===== config.mk =====
export PLATFORM = asap7
export DESIGN_NAME = mipi_capture_ctrl
export DESIGN_NICKNAME = d
export VERILOG_FILES = /design/src/rtl/mipi_capture_pkg.sv /design/src/rtl/mipi_line_stats.sv /design/src/rtl/mipi_capture_ctrl.sv
export SDC_FILE = /design/constraint.sdc
export NUM_CORES = 1
export LEC_CHECK = 0
export BUFFER_PORTS_ARGS = -buffer_cell BUFx2_ASAP7_75t_R
export CORE_UTILIZATION = 36
export CORNER = WC
export DETAILED_ROUTE_END_ITERATION = 8
export GPL_TIMING_DRIVEN = 0
export PLACE_DENSITY = 0.63
export REMOVE_ABC_BUFFERS = 1
export SETUP_SLACK_MARGIN = 5.0
export SLEW_MARGIN = 5
export SYNTH_ARGS = -nofsm -noshare
export SYNTH_HDL_FRONTEND = slang
export SYNTH_SLANG_ARGS = --single-unit

===== constraint.sdc =====
# times in ps, capacitances in fF
create_clock -name img_clk -period 593 [get_ports img_clk]
set_input_delay 29.65 -clock img_clk [delete_from_list [all_inputs] [get_ports img_clk]]
set_output_delay 29.65 -clock img_clk [all_outputs]
set_load 0.5 [all_outputs]

===== src/rtl/mipi_capture_pkg.sv =====
`default_nettype none
// -----------------------------------------------------------------------------
// mipi_capture_pkg: shared state encoding and stats helpers for the capture
// sequencer.  Rev 1.0
// -----------------------------------------------------------------------------
package mipi_capture_pkg;

  typedef enum logic [1:0] {
    ST_IDLE    = 2'd0,
    ST_SYNC    = 2'd1,
    ST_CAPTURE = 2'd2,
    ST_DONE    = 2'd3
  } state_t;

  localparam int STATS_W = 16;

  function automatic logic [STATS_W-1:0] sat_inc(input logic [STATS_W-1:0] v);
    return (&v) ? v : v + STATS_W'(1);
  endfunction

endpackage
`default_nettype wire


===== src/rtl/mipi_line_stats.sv =====
`default_nettype none
// -----------------------------------------------------------------------------
// mipi_line_stats: per-frame line/pixel counters and line length consistency
// check; only built with MIPI_CAPTURE_STATS_EN.  Rev 1.0
// -----------------------------------------------------------------------------
`ifdef MIPI_CAPTURE_STATS_EN
module mipi_line_stats
  import mipi_capture_pkg::*;
(
  input  logic               img_clk,
  input  logic               resetb,
  input  logic               clear,
  input  logic               active,
  input  logic               lvi,
  input  logic               dvi,
  input  logic               fvi_rise,
  output logic [STATS_W-1:0] line_cnt,
  output logic [STATS_W-1:0] last_line_px,
  output logic               line_len_err
);

  logic               lvi_prev_q, lvi_prev_d;
  logic [STATS_W-1:0] px_q, px_d;
  logic [STATS_W-1:0] line_cnt_q, line_cnt_d;
  logic [STATS_W-1:0] last_px_q, last_px_d;
  logic [STATS_W-1:0] ref_q, ref_d;
  logic               ref_valid_q, ref_valid_d;
  logic               len_err_q, len_err_d;
  logic               lvi_fall;

  assign lvi_fall = lvi_prev_q & ~lvi;

  always_comb begin
    lvi_prev_d  = lvi;
    px_d        = px_q;
    line_cnt_d  = line_cnt_q;
    last_px_d   = last_px_q;
    ref_d       = ref_q;
    ref_valid_d = ref_valid_q;
    len_err_d   = len_err_q;
    if (clear) begin
      px_d        = '0;
      line_cnt_d  = '0;
      last_px_d   = '0;
      ref_d       = '0;
      ref_valid_d = 1'b0;
      len_err_d   = 1'b0;
    end else if (fvi_rise) begin
      px_d        = '0;
      line_cnt_d  = '0;
      ref_d       = '0;
      ref_valid_d = 1'b0;
    end else if (active) begin
      if (lvi_fall) begin
        last_px_d  = px_q;
        line_cnt_d = sat_inc(line_cnt_q);
        px_d       = '0;
        // first completed line of the frame becomes the reference length
        if (!ref_valid_q) begin
          ref_d       = px_q;
          ref_valid_d = 1'b1;
        end else if (px_q != ref_q) begin
          len_err_d = 1'b1;
        end
      end else if (dvi) begin
        px_d = sat_inc(px_q);
      end
    end
  end

  always_ff @(posedge img_clk or negedge resetb) begin
    if (!resetb) begin
      lvi_prev_q  <= 1'b0;
      px_q        <= '0;
      line_cnt_q  <= '0;
      last_px_q   <= '0;
      ref_q       <= '0;
      ref_valid_q <= 1'b0;
      len_err_q   <= 1'b0;
    end else begin
      lvi_prev_q  <= lvi_prev_d;
      px_q        <= px_d;
      line_cnt_q  <= line_cnt_d;
      last_px_q   <= last_px_d;
      ref_q       <= ref_d;
      ref_valid_q <= ref_valid_d;
      len_err_q   <= len_err_d;
    end
  end

  assign line_cnt     = line_cnt_q;
  assign last_line_px = last_px_q;
  assign line_len_err = len_err_q;

endmodule
`endif
`default_nettype wire


===== src/rtl/mipi_capture_ctrl.sv =====
`default_nettype none
// -----------------------------------------------------------------------------
// mipi_capture_ctrl: forwards only whole frames from the CSI-2 deserializer,
// counts frames, stop/watchdog abort; line stats under MIPI_CAPTURE_STATS_EN.
// Rev 1.0
// -----------------------------------------------------------------------------
module mipi_capture_ctrl
  import mipi_capture_pkg::*;
#(
  parameter int DATA_WIDTH = 10,
  parameter int FCNT_W     = 16,
  parameter int TMO_W      = 24
) (
  input  logic                  img_clk,
  input  logic                  resetb,
  input  logic                  start,
  input  logic                  stop,
  input  logic [FCNT_W-1:0]     num_frames,
  input  logic [TMO_W-1:0]      timeout_cycles,
  output logic                  des_enable,
  input  logic                  fvi,
  input  logic                  lvi,
  input  logic                  dvi,
  input  logic [DATA_WIDTH-1:0] dati,
  output logic                  fvo,
  output logic                  lvo,
  output logic                  dvo,
  output logic [DATA_WIDTH-1:0] dato,
  output logic                  busy,
  output logic                  done,
  output logic                  timeout_err,
  output logic [FCNT_W-1:0]     frame_cnt,
  output logic [STATS_W-1:0]    line_cnt,
  output logic [STATS_W-1:0]    last_line_px,
  output logic                  line_len_err
);

  state_t                state_q, state_d;
  logic                  fvi_prev_q, fvi_prev_d;
  logic                  stop_pend_q, stop_pend_d;
  logic [FCNT_W-1:0]     frame_cnt_q, frame_cnt_d;
  logic [TMO_W-1:0]      wdog_q, wdog_d;
  logic                  timeout_err_q, timeout_err_d;
  logic                  des_enable_q, des_enable_d;
  logic                  busy_q, busy_d;
  logic                  done_q, done_d;
  logic                  fvo_q, fvo_d, lvo_q, lvo_d, dvo_q, dvo_d;
  logic [DATA_WIDTH-1:0] dato_q, dato_d;

  logic                  fvi_rise, fvi_fall, fwd;
  logic [FCNT_W-1:0]     frame_inc;
  logic                  last_frame;
  logic [TMO_W-1:0]      wdog_next;
  logic                  wdog_hit;

  assign fvi_rise   = fvi & ~fvi_prev_q;
  assign fvi_fall   = ~fvi & fvi_prev_q;
  assign frame_inc  = frame_cnt_q + FCNT_W'(1);
  assign last_frame = (num_frames != '0) && (frame_inc == num_frames);
  assign wdog_next  = (dvi | fvi_rise | fvi_fall) ? '0 :
                      (&wdog_q) ? wdog_q : wdog_q + TMO_W'(1);
  // an edge or pixel this cycle restarts the count, so it can never fire here
  assign wdog_hit   = (timeout_cycles != '0) && !(dvi | fvi_rise | fvi_fall) &&
                      (wdog_q == timeout_cycles - TMO_W'(1));

  always_comb begin
    state_d       = state_q;
    fvi_prev_d    = fvi;
    stop_pend_d   = stop_pend_q;
    frame_cnt_d   = frame_cnt_q;
    wdog_d        = wdog_q;
    timeout_err_d = timeout_err_q;
    case (state_q)
      ST_IDLE: begin
        wdog_d = '0;
        if (start) begin
          state_d       = ST_SYNC;
          stop_pend_d   = 1'b0;
          frame_cnt_d   = '0;
          timeout_err_d = 1'b0;
        end
      end
      ST_SYNC: begin
        wdog_d = wdog_next;
        if (stop) begin
          state_d = ST_DONE;
        end else if (wdog_hit) begin
          timeout_err_d = 1'b1;
          state_d       = ST_DONE;
        end else if (fvi_rise) begin
          state_d = ST_CAPTURE;
        end
      end
      ST_CAPTURE: begin
        wdog_d = wdog_next;
        if (stop) stop_pend_d = 1'b1;
        if (fvi_fall) begin
          if (!(&frame_cnt_q)) frame_cnt_d = frame_inc;
          if (stop_pend_q || stop || last_frame) state_d = ST_DONE;
        end else if (wdog_hit) begin
          timeout_err_d = 1'b1;
          state_d       = ST_DONE;
        end
      end
      ST_DONE: begin
        wdog_d  = '0;
        state_d = ST_IDLE;
      end
      default: state_d = ST_IDLE;
    endcase

    // outputs are registered against the next state so they line up with it
    fwd          = (state_d == ST_CAPTURE);
    fvo_d        = fwd & fvi;
    lvo_d        = fwd & lvi;
    dvo_d        = fwd & dvi;
    dato_d       = fwd ? dati : '0;
    des_enable_d = (state_d == ST_SYNC) || (state_d == ST_CAPTURE);
    busy_d       = (state_d != ST_IDLE);
    done_d       = (state_d == ST_DONE);
  end

  always_ff @(posedge img_clk or negedge resetb) begin
    if (!resetb) begin
      state_q       <= ST_IDLE;
      fvi_prev_q    <= 1'b0;
      stop_pend_q   <= 1'b0;
      frame_cnt_q   <= '0;
      wdog_q        <= '0;
      timeout_err_q <= 1'b0;
      des_enable_q  <= 1'b0;
      busy_q        <= 1'b0;
      done_q        <= 1'b0;
      fvo_q         <= 1'b0;
      lvo_q         <= 1'b0;
      dvo_q         <= 1'b0;
      dato_q        <= '0;
    end else begin
      state_q       <= state_d;
      fvi_prev_q    <= fvi_prev_d;
      stop_pend_q   <= stop_pend_d;
      frame_cnt_q   <= frame_cnt_d;
      wdog_q        <= wdog_d;
      timeout_err_q <= timeout_err_d;
      des_enable_q  <= des_enable_d;
      busy_q        <= busy_d;
      done_q        <= done_d;
      fvo_q         <= fvo_d;
      lvo_q         <= lvo_d;
      dvo_q         <= dvo_d;
      dato_q        <= dato_d;
    end
  end

  assign des_enable  = des_enable_q;
  assign busy        = busy_q;
  assign done        = done_q;
  assign timeout_err = timeout_err_q;
  assign frame_cnt   = frame_cnt_q;
  assign fvo         = fvo_q;
  assign lvo         = lvo_q;
  assign dvo         = dvo_q;
  assign dato        = dato_q;

`ifdef MIPI_CAPTURE_STATS_EN
  logic stats_clear, stats_active, stats_rise;

  assign stats_clear  = (state_q == ST_IDLE) && start;
  assign stats_active = (state_q == ST_CAPTURE);
  assign stats_rise   = fvi_rise && ((state_q == ST_SYNC) || (state_q == ST_CAPTURE));

  mipi_line_stats u_line_stats (
    .img_clk      (img_clk),
    .resetb       (resetb),
    .clear        (stats_clear),
    .active       (stats_active),
    .lvi          (lvi),
    .dvi          (dvi),
    .fvi_rise     (stats_rise),
    .line_cnt     (line_cnt),
    .last_line_px (last_line_px),
    .line_len_err (line_len_err)
  );
`else
  assign line_cnt     = '0;
  assign last_line_px = '0;
  assign line_len_err = 1'b0;
`endif

endmodule
`default_nettype wire


; Word-level counts from Yosys, hierarchy flattened
; Index checks and enable logic that the tools add are counted.
[classes]
eq_ne = 15
add_sub_neg = 3
bitwise = 9
n_reduce_logical = 20
mux = 23
[op_table]
columns = operator, count
row1 = two-way mux 16 bit, 3
row2 = two-way mux 24 bit, 2
row3 = one-hot mux 24 bit (2 select lines), 1
row4 = one-hot mux 16 bit (2 select lines), 1
row5 = adder 24 x 1 -> 24 bit (second input constant), 1
row6 = == test 24 bit, 1
row7 = AND reduction 24 bit, 1
row8 = nonzero test 24 bit, 1
row9 = subtractor 24 x 1 -> 24 bit (second input constant), 1
row10 = adder 16 x 1 -> 16 bit (second input constant), 1
row11 = == test 16 bit, 1
row12 = AND reduction 16 bit, 1
row13 = nonzero test 16 bit, 1
row14 = two-way mux 2 bit, 7
row15 = inequality test 2 bit (second input constant), 6
row16 = two-way mux 10 bit, 1
row17 = == test 2 bit (second input constant), 4
row18 = one-hot mux 2 bit (4 select lines), 1
row19 = AND reduction 4 bit, 2
row20 = AND 1 bit, 5
row21 = two-way mux 1 bit, 5
row22 = == test 2 x 1 -> 1 bit (second input constant), 2
row23 = nonzero test 2 bit, 2
row24 = OR reduction 2 bit, 2
row25 = 11 further kinds, 17
[totals]
in_bits = 57
wordCells = 83
out_inout_bits = 66
regBits = 61

; Depth between registers and ports, before layout
; Gate-level depths: netlist of run 1.
[logic_depth]
word_depth = 12
mapped_depth = 11
depth_no_buf = 9

; Least setup slack after synthesis of run 1
; OpenSTA, ideal clock, no wires.
[synth_path]
path_kind = register to register
startpoint = reg frame_cnt_q[0], in the netlist frame_cnt[0]
endpoint = reg dato_q[2], in the netlist dato[2]
arrival_ps = 578.3
period_less_slack_ps = 613.3
setup_ps = 35.0
path_buffers = 2
stages_incl_launch_ff = 11
slack_ps = -20.3
path_cell_list = DFFASRHQNx1 > BUFx4f > OR4x1 > OR4x1 > OR3x1 > OA211x2 > AND4x1 > OA22x2 > AOI21x1 > BUFx6f > AND3x2
[synth_between]
elab_chain_len = 9
[synth_lines]
columns = item, line_no
row1 = start: declaration, mipi_capture_ctrl.sv:41  ; logic [FCNT_W-1:0] frame_cnt_q, frame_cnt_d;
row2 = start signal: assignment, mipi_capture_ctrl.sv:142  ; frame_cnt_q <= frame_cnt_d;
row3 = adder 16 x 1 -> 16 bit, mipi_capture_ctrl.sv:58  ; assign frame_inc = frame_cnt_q + FCNT_W'(1);
row4 = == test 16 bit, mipi_capture_ctrl.sv:59  ; assign last_frame = (num_frames != '0) && (frame_inc == num_frames);
row5 = logical AND 1 bit, mipi_capture_ctrl.sv:59
row6 = logical OR 1 bit, mipi_capture_ctrl.sv:99  ; if (stop_pend_q || stop || last_frame) state_d = ST_DONE;
row7 = two-way mux 2 bit, mipi_capture_ctrl.sv:99
row8 = two-way mux 2 bit, mipi_capture_ctrl.sv:97  ; if (fvi_fall) begin
row9 = one-hot mux 2 bit (4 select lines), mipi_capture_ctrl.sv:73  ; case (state_q)
row10 = == test 2 bit, mipi_capture_ctrl.sv:113  ; fwd = (state_d == ST_CAPTURE);
row11 = two-way mux 10 bit, mipi_capture_ctrl.sv:117  ; dato_d = fwd ? dati : '0;
row12 = via dato_d[2], mipi_capture_ctrl.sv:48  ; logic [DATA_WIDTH-1:0] dato_q, dato_d;
row13 = end signal: assignment, mipi_capture_ctrl.sv:151  ; dato_q <= dato_d;
row14 = end: declaration, mipi_capture_ctrl.sv:48
; The timed path passes the listed nets, and every way through them passes these cells.
; A chain may end at the register's enable or synchronous reset.

; Worst setup path after layout of run 1
[layout_path]
startpoint = reg frame_cnt_q[1], in the netlist frame_cnt[1]
endpoint = reg dato_q[8], in the netlist dato[8]
; The elaborated chain is that of the path after synthesis.

==> results of run 1 <==
kinds of logic after synthesis:
logic type / after synthesis / synth area share [%]
AO/OA/AOI/OAI: 105 / 16.6
XOR/XNOR: 54 / 12.5
buffers and inverters: 113 / 10.2
flip-flops: 61 / 33.3
other: 2 / 0.126
AND/OR/NAND/NOR: 194 / 27.3
registers in the layout, summed over array words and instances (netlist names):
signal       count
stop_pend_q      1
done             1
dvo              1
wdog_q          24
state_q          2
lvo              1
frame_cnt       16
dato            10
fvi_prev_q       1
busy             1
des_enable       1
timeout_err      1
fvo              1
repair_timing:
action	4_1_cts	5_1_grt
cloned	2	0
hold buffers	32	0
resized for setup	13	1
pin swaps	21	6
endpoints found under the setup margin	42	21
endpoints found under the hold margin	50	0
setup buffers	39	13
final timing paths:
check / start / to / slack, ps / cells past startpoint
worst max-delay path: frame_cnt[1]$_DFFE_PN0P_ / dato[8]$_DFF_PN0_ / -8 / 10
worst min-delay path: lvi / lvo$_DFF_PN0_ / 7 / 4
worst max register to register: frame_cnt[1]$_DFFE_PN0P_ / dato[8]$_DFF_PN0_ / -8 / 10
worst min register to register: stop_pend_q$_DFFE_PN0P_ / stop_pend_q$_DFFE_PN0P_ / 102 / 2
max in group asynchronous: resetb / dato[5]$_DFF_PN0_ / 493 / 6
min in group asynchronous: resetb / wdog_q[17]$_DFFE_PN0P_ / 24 / 5
final cells by class:
| class | instances | area [um2] |
|---|---|---|
| Clock buffer | 10 | 1.09 |
| Clock inverter | 5 | 0.437 |
| Fill cell | 1050 | 103 |
| Inverter | 55 | 2.45 |
| Multi-Input combinational cell | 354 | 39.6 |
| Sequential cell | 61 | 23.1 |
| Tap cell | 102 | 2.97 |
| Tie cell | 94 | 4.11 |
| Timing Repair Buffer | 176 | 13.7 |
metrics by stage:
stage | std cells | total power [mW]
6_report | 857 | 0.310
5_1_grt | 857 | 0.322
4_1_cts | 844 | 0.310
3_5_place_dp | 756 | 0.224
3_3_place_gp | 754 | 0.220
2_1_floorplan | 563 | 0.186
where the power goes:
part	switching (mW)	internal [mW]
logic	0.0745	0.0742
clock network	0.0382	0.0292
registers	0.00919	0.0834
critical path: cells and delay by family, from the launching register on:
family,cells,cell delay [ps]
buffers and inverters,2,88
and+or+nand+nor,5,268
AOI/OAI and AO/OA,3,118
DFF,1,97
per-layer routing:
metal / wire length, um / vias up
M6: 0 / 0
M4: 162 / 84
M2: 593 / 3117
M3: 851 / 359
M5: 83 / 0
M1: - / 2162
M7: 0 / -
cells in the mapped netlist, drive strengths merged:
cell type,instances,area [um2]
DFFASRHQN,61,23.1
BUF,58,4.68
INV,55,2.42
OR3,40,3.51
AND3,35,3.21
AO21,35,3.06
XNOR2,33,5.29
OR4,23,2.35
OAI21,22,2.57
XOR2,21,3.37
AND2,19,1.72
OA21,18,1.84
OR2,17,1.49
NOR2,15,1.31
OR5,15,1.75
OA211,10,1.17
AND5,9,1.05
AOI21,9,1.05
NAND2,9,0.787
NAND3,5,0.802
NOR3,5,0.802
AND4,2,0.204
AO32,2,0.233
AOI211,2,0.350
OA22,2,0.292
AO211,1,0.233
AO221,1,0.146
AO31,1,0.233
AOI221,1,0.204
AOI22,1,0.146
TIEHI,1,0.0437
TIELO,1,0.0437
==> results.toml, run 1 <==
[routing]
wirelength_um = 1690
postRouteAntennaNets = 0
drt_first_pass_iters = 3
vias = 5722
drc_errors = 0
drt-wirelength-per-cell_um = 1.97
viasPerCell = 6.68
first_iter_violations = 113

[clock_tree]
cts_tree = "done"
clkLatencyLatePin_ps = 93
numCtsBuffers = 9
cts_sinks = 61
path_clk_slew_ps = 36
htree_levels = 3
root_buffer = "BUFx4"
clock_path_buffers = 2

[status]
outcome = "finished, violations left"
violations = "negative setup slack"

[yosys]
ys_seq_elements = 61
synth.distinct_cells = 39
synth_warnings = 1
avgSynthCellArea_um2 = 0.131
syn-instance-count = 529
seq_area_frac_synth_pct = 33.3
syn-cell-area_um2 = 69.5

[layout]
post-route-cell-area_um2 = 87.5
syn_to_final_growth_pct = 25.9
n_antenna_cell = 0
final_cell_mix = "BUFx2 (161), DFFASRHQNx1 (61), TIEHIx1 (61)"
final_layout_size_suffix_gt1_share_pct = 43.3
nNetsFinal = 808
final_util_pct = 46.0
final_common_cell = "BUFx2"

[timing]
max_slew_margin_pct = 56.8
setup_viol = 16
fin_crit_sh_pct = 101
rsz0062_at_grt = "true"
slew_violations = 0
tightest_slew_ps = 138
hold_viol = 0
worst_clock_skew_ps = 7.15
setup_tns_ps = -77.4
layout_min_cycle_time_ps = 601
clock.fmax_ghz = 1.66
worst_hold_slack_ps = 7.27
timing.final.ws_setup_ps = -8.18

[floorplan]
die_w_um = 15.9
rows = 51
io_pins = 123
die_area_um2 = 253
die_height_um = 15.9
start_util_pct = 36.5
core_area_um2 = 190

[job]
max-cap-violations = 0

[power_and_ir_drop]
powerDensity_nw_per_um2 = 3540
ir_worst_vdd_mv = 1.28
p_leak_nw = 926

[placed_design]
gp_congestion = 0.582
place_ws_ps = -157
dp_hpwl_um = 1190
portBuffers = 89
post_dp_cell_area_um2 = 78.9

[worst_hold_path]
hold_class = "primary input to register"

[global_route]
grt_pass1_wl_um = 2610
use_m2_pct = 17.4
grt_pass1_vias = 5436
grt_util_m4_pct = 2.55
busiest_layer = "M2"
gr-total-overflow = 0
grt_max_degree = 28
track_usage_pct = 8.10
m3_usage_pct = 16.8

[setup_path]
worst_ep_required_time_ps = 657
crit_top_cell = "BUFx3"
critPathArrivalTime_ps = 665
worstPathMaxFanout = 7
crit_chain = "BUFx3 > OR5x1 > OR4x1 > AND3x1 > OA211x2 > AND4x1 > OA22x2 > AOI21x1 > BUFx3 > AND3x2"
cp-start-kind = "register"
cp_slowest_cell = "DFFASRHQNx1"
cpPeakStageDelay_ps = 97
setup.worst_path.end_class = "register"
criticalPathCategory = "register to register"
Note: power is estimated with default switching activity, not from simulation.
==> inputs of run 2 (changes only) <==
--- a/config.mk
+++ b/config.mk
@@ -13,3 +13,2 @@
 export PLACE_DENSITY = 0.63
-export REMOVE_ABC_BUFFERS = 1
 export SETUP_SLACK_MARGIN = 5.0
--- a/constraint.sdc
+++ b/constraint.sdc
@@ -4,2 +4,2 @@
 set_output_delay 29.65 -clock img_clk [all_outputs]
-set_load 0.5 [all_outputs]
+set_load 2 [all_outputs]
==> run 2 against run 1 <==
Compared with the run above: the flow still finishes with violations (negative setup slack); register-to-register slack got worse by 16 ps; via count increased by 1.5%; worst hold slack got worse by 5.8 ps; clock-buffer cell count increased by 4; sequential power decreased by 3.9%; final cell count increased by 5.1%; sequential cell count unchanged; critical path type unchanged.
==> results.toml, run 2 (synthesis gave the netlist of run 1 again) <==
[layout]
nFillCells = 1077
largest_register = "wdog_q"
final_util_pct = 47.8
n_antenna_cell = 0
final_cell_mix = "BUFx2 (199), DFFASRHQNx1 (61), TIEHIx1 (61)"
regArea_um2 = 23.1
final_common_cell = "BUFx2"
largest_reg_flops = 24
stdcell_count = 901
final_layout_size_suffix_gt1_share_pct = 46.6
multiInputGateArea_um2 = 39.2
syn_to_final_growth_pct = 31.1
nNetsFinal = 851

[timing]
max_slew_margin_pct = 64.5
clock.fmax_ghz = 1.62
setup_tns_ps = -263
slew_violations = 0
fin_crit_sh_pct = 104
timing.final.ws_setup_ps = -24.0
rsz0062_at_grt = "true"
hold_viol = 0
tightest_slew_ps = 114
worst_clock_skew_ps = 6.35
layout_min_cycle_time_ps = 617
setup_viol = 17

[floorplan]
core_area_um2 = 190
die_w_um = 15.9
io_pins = 123
start_util_pct = 36.5
rows = 51
die_area_um2 = 253
die_height_um = 15.9

[setup_path]
crit_top_cell = "BUFx6f"
cp-start-kind = "register"
crit_buf_inv = 3
critPathArrivalTime_ps = 679
cp_slowest_cell = "DFFASRHQNx1"
reg2reg_to = "dato[8]$_DFF_PN0_"
cpPeakStageDelay_ps = 97
criticalPathCategory = "register to register"
crit_family = "simple AND/OR/NAND/NOR gates"
r2r_cells = 11
worst_ep_required_time_ps = 655
reg2reg_from = "frame_cnt[0]$_DFFE_PN0P_"
setup.worst_path.end_class = "register"
crit_chain = "BUFx6f > OR4x1 > OR4x2 > OR3x1 > OA211x2 > AND4x1 > OA22x2 > AOI21x1 > BUFx6f > BUFx6f > AND3x2"
worstPathMaxFanout = 5
timing.reg2reg.setup_slack_ps = -24

[global_route]
gr-total-overflow = 0
track_usage_pct = 8.08
grt_max_degree = 27
grt_pass1_wl_um = 2600
grt_pass1_vias = 5553

[routing]
vias = 5807
viasPerCell = 6.45
wl_m4_um = 155
drt-wirelength-per-cell_um = 1.85
first_iter_violations = 94
drt_first_pass_iters = 3
dr_wl_m3_um = 815
wl_m2_um = 617
wirelength_um = 1670
drc_errors = 0
postRouteAntennaNets = 0

[job]
max-cap-violations = 0

[power_and_ir_drop]
ir_worst_vdd_mv = 1.15
p_leak_nw = 1030
powerDensity_nw_per_um2 = 3750

[clock_tree]
htree_levels = 3
cts_sinks = 61
root_buffer = "BUFx4"
path_clk_slew_ps = 33
cts_tree = "done"
clkLatencyLatePin_ps = 91
clock_path_buffers = 2
numCtsBuffers = 9

[placed_design]
place_ws_ps = -79.8
placedCellCount = 814
dp_hpwl_um = 1270
gp_congestion = 0.560
portBuffers = 89

[worst_hold_path]
hold_class = "primary input to asynchronous set/reset pin"

[status]
violations = "negative setup slack"
outcome = "finished, violations left"
run 2: cell count changes in the layout (fill, tap and decap cells not counted), sizes merged:
cell  before  now
BUF      186  234
INV       60   57
NOR3       6    5
run 2: worst max-delay path by stage:
stage                                         from                 endpoint  slack (ps)  depth (start not counted)
final                     frame_cnt[0]$_DFFE_PN0P_        dato[8]$_DFF_PN0_         -24                         11
after floorplan           frame_cnt[0]$_DFFE_PN0P_        dato[2]$_DFF_PN0_         -17                         10
after detailed placement  frame_cnt[1]$_DFFE_PN0P_        dato[5]$_DFF_PN0_         -80                          9
after CTS                 frame_cnt[0]$_DFFE_PN0P_  timeout_err$_DFFE_PN0P_         -17                         12
after global placement    frame_cnt[1]$_DFFE_PN0P_        dato[3]$_DFF_PN0_         -74                          9
after global routing      frame_cnt[0]$_DFFE_PN0P_        dato[8]$_DFF_PN0_         -35                         11
run 2: metal layers:
| layer | vias up | global-route usage, % | part of all wire [%] |
|---|---|---|---|
| M4 | 92 | 2.85 | 9.3 |
| M5 | 0 | 2.53 | 4.6 |
| M3 | 324 | 16.7 | 49 |
| M6 | 0 | 0 | 0 |
| M7 | - | 0 | 0 |
| M2 | 3143 | 17.3 | 37 |
| M1 | 2248 | - | - |
run 2: area by class of cell:
type / instances / share of cell area [%]
buffer: 58 / 5.36
tap: 102 / 3.27
clock buffer: 14 / 1.81
clock inverter: 2 / 0.176
tie: 94 / 4.51
sequential: 61 / 25.4
inverter: 55 / 2.67
timing repair buffer: 162 / 13.7
multi-input combinational: 353 / 43.1
run 2: power breakdown:
group / internal (mW) / switching [mW]
registers: 0.0834 / 0.00558
logic: 0.0885 / 0.0870
clock network: 0.0404 / 0.0354
total: 0.212 / 0.128
run 2: worst reg2reg max path, stage delays in order, from the launching register on:
cell	delay, ps
DFFASRHQNx1	97
BUFx6f	36
OR4x1	74
OR4x2	80
OR3x1	47
OA211x2	54
AND4x1	30
OA22x2	42
AOI21x1	26
BUFx6f	34
BUFx6f	27
AND3x2	41
run 2: repair_timing:
item / 4_1_cts / 5_1_grt
endpoints found under the setup margin: 38 / 27
hold endpoints to repair: 37 / 0
cloned: 1 / 0
pin swaps: 10 / 3
resized for setup: 9 / 2
hold buffers: 29 / 0
setup buffers: 32 / 9
run 2: per-stage QoR:
stage | hold slack, ps | cell area, um2 | power [mW]
6_report | 1.45 | 91.1 | 0.341
5_1_grt | 0.575 | 91.1 | 0.356
4_1_cts | 2.24 | 90.4 | 0.342
3_5_place_dp | 43.1 | 83.7 | 0.252
3_3_place_gp | 51.6 | 83.1 | 0.249
2_1_floorplan | 1.40 | 73.6 | 0.213
==> inputs of run 3 (changes only) <==
Settings changed: PLACE_DENSITY 0.63 to 0.59.
==> run 3 against run 2 <==
Compared with the run above: the flow still finishes with violations (negative setup slack); clock power fell by 4.0%; sequential cell count did not move; final area barely moved; worst hold slack improved by 3.3 ps; wire length fell by 1.6%; final cell count did not move; critical path type unchanged.
==> results.toml, run 3 (synthesis gave the netlist of run 1 again) <==
[timing]
tightest_slew_ps = 148
setup_viol = 17
fin_crit_sh_pct = 102
setup_tns_ps = -79.8
worst_clock_skew_ps = 6.78
hold_viol = 0
max_slew_margin_pct = 53.8
rsz0062_at_grt = "true"
slew_violations = 0
clock.fmax_ghz = 1.66
timing.final.ws_setup_ps = -10.1
layout_min_cycle_time_ps = 603

[setup_path]
reg2reg_to = "dato[2]$_DFF_PN0_"
cp_slowest_cell = "DFFASRHQNx1"
crit_top_cell = "OR4x1"
endpoint = "dato[2]$_DFF_PN0_"
cp.depth = 10
crit_chain = "BUFx6f > OR4x1 > OR4x1 > OR3x1 > OA211x2 > AND4x1 > OA22x2 > AOI21x1 > BUFx3 > AND3x2"
reg2reg_from = "frame_cnt[0]$_DFFE_PN0P_"
critPathArrivalTime_ps = 671
cp-start-kind = "register"
r2r_cells = 10
cpPeakStageDelay_ps = 97
crit_buf_inv = 2
timing.reg2reg.setup_slack_ps = -10
crit_start = "frame_cnt[0]$_DFFE_PN0P_"
criticalPathCategory = "register to register"
worst_ep_required_time_ps = 660
setup.worst_path.end_class = "register"
worstPathMaxFanout = 5
crit_family = "simple AND/OR/NAND/NOR gates"

[layout]
final_util_pct = 47.8
nNetsFinal = 852
final_common_cell = "BUFx2"
post-route-cell-area_um2 = 91.0
final_layout_size_suffix_gt1_share_pct = 46.3
largest_register = "wdog_q"
syn_to_final_growth_pct = 31.0
largest_reg_flops = 24
final_cell_mix = "BUFx2 (200), DFFASRHQNx1 (61), TIEHIx1 (61)"
n_antenna_cell = 0

[floorplan]
die_area_um2 = 253
io_pins = 123
die_height_um = 15.9
die_w_um = 15.9
start_util_pct = 36.5
rows = 51
core_area_um2 = 190

[clock_tree]
numCtsBuffers = 9
cts_tree = "done"
clkLatencyLatePin_ps = 95
cts_sinks = 61
path_clk_slew_ps = 32
root_buffer = "BUFx4"
htree_levels = 3
clock_path_buffers = 2

[power_and_ir_drop]
powerDensity_nw_per_um2 = 3710
p_leak_nw = 1030
power_frac_comb_pct = 52.0
p_total_mw = 0.338
ir_worst_vdd_mv = 1.41
seq_power_share_pct = 26.4
switchingPower_mw = 0.131
swShare_pct = 38.8
p_int_mw = 0.206
p_clk_share_pct = 21.6

[routing]
wirelength_um = 1640
viasPerCell = 6.35
drt-wirelength-per-cell_um = 1.82
postRouteAntennaNets = 0
drc_errors = 0
first_iter_violations = 99
vias = 5722
drt_first_pass_iters = 4

[global_route]
grt_util_m4_pct = 3.74
gr-total-overflow = 0
grt_max_degree = 25
track_usage_pct = 8.01
busiest_layer = "M2"
use_m2_pct = 16.6
grt_pass1_vias = 5511
grt_pass1_wl_um = 2560
m3_usage_pct = 16.5

[placed_design]
portBuffers = 89
post_dp_cell_area_um2 = 83.6
place_ws_ps = -66.1
dp_hpwl_um = 1260
gp_congestion = 0.561

[status]
outcome = "finished, violations left"
violations = "negative setup slack"

[job]
max-cap-violations = 0

[worst_hold_path]
hold_class = "primary input to register"
run 3: area by class of cell:
type                            count  area [um2]
Buffer                             58        4.84
Clock buffer                       11        1.30
Tap cell                          102        2.97
Multi-Input combinational cell    353        39.3
Sequential cell                    61        23.1
Inverter                           55        2.46
Tie cell                           94        4.11
Timing Repair Buffer              163        12.5
Clock inverter                      4       0.379
Fill cell                        1036        99.3
run 3: timing repair:
item	in CTS	in global routing
endpoints found under the hold margin	38	2
setup endpoints to repair	38	27
resized for setup	11	0
pin swaps	17	7
hold buffers	30	2
cloned	1	0
setup buffers	32	7
run 3: tightest hold or removal path, stage by stage:
cell and delay [ps]:
BUFx2 23, BUFx2 36, BUFx2 35
run 3: per-layer routing:
metal | part of all wire, % | wire [um]
M6 | 0 | 0
M3 | 49 | 805
M5 | 4.9 | 80
M4 | 10 | 169
M7 | 0 | 0
M2 | 36 | 584
run 3: worst min-delay path by stage:
stage | startpoint | to | slack (ps) | cells past startpoint
floorplan | resetb | busy$_DFF_PN0_ | 1 | 0
global placement | fvi | fvi_prev_q$_DFF_PN0_ | 52 | 1
detailed placement | fvi | fvi_prev_q$_DFF_PN0_ | 51 | 1
CTS | stop | stop_pend_q$_DFFE_PN0P_ | 0.6 | 3
global route | fvi | fvi_prev_q$_DFF_PN0_ | 0.2 | 3
finish | fvi | fvi_prev_q$_DFF_PN0_ | 5 | 3
run 3: power by group through the flow:
stage | Combinational [mW] | Clock [mW] | Sequential [mW]
3_5_place_dp | 0.159 | 0 | 0.0923
4_1_cts | 0.176 | 0.0744 | 0.0896
5_1_grt | 0.186 | 0.0775 | 0.0900
3_3_place_gp | 0.157 | 0 | 0.0920
6_report | 0.176 | 0.0729 | 0.0892
2_1_floorplan | 0.122 | 0 | 0.0911
run 3: stage by stage:
| step | hold WS (ps) | std cells |
|---|---|---|
| after floorplan | 1.40 | 621 |
| after global placement | 51.5 | 812 |
| after detailed placement | 51.1 | 814 |
| after CTS | 0.650 | 892 |
| after global routing | 0.202 | 901 |
| final | 4.72 | 901 |
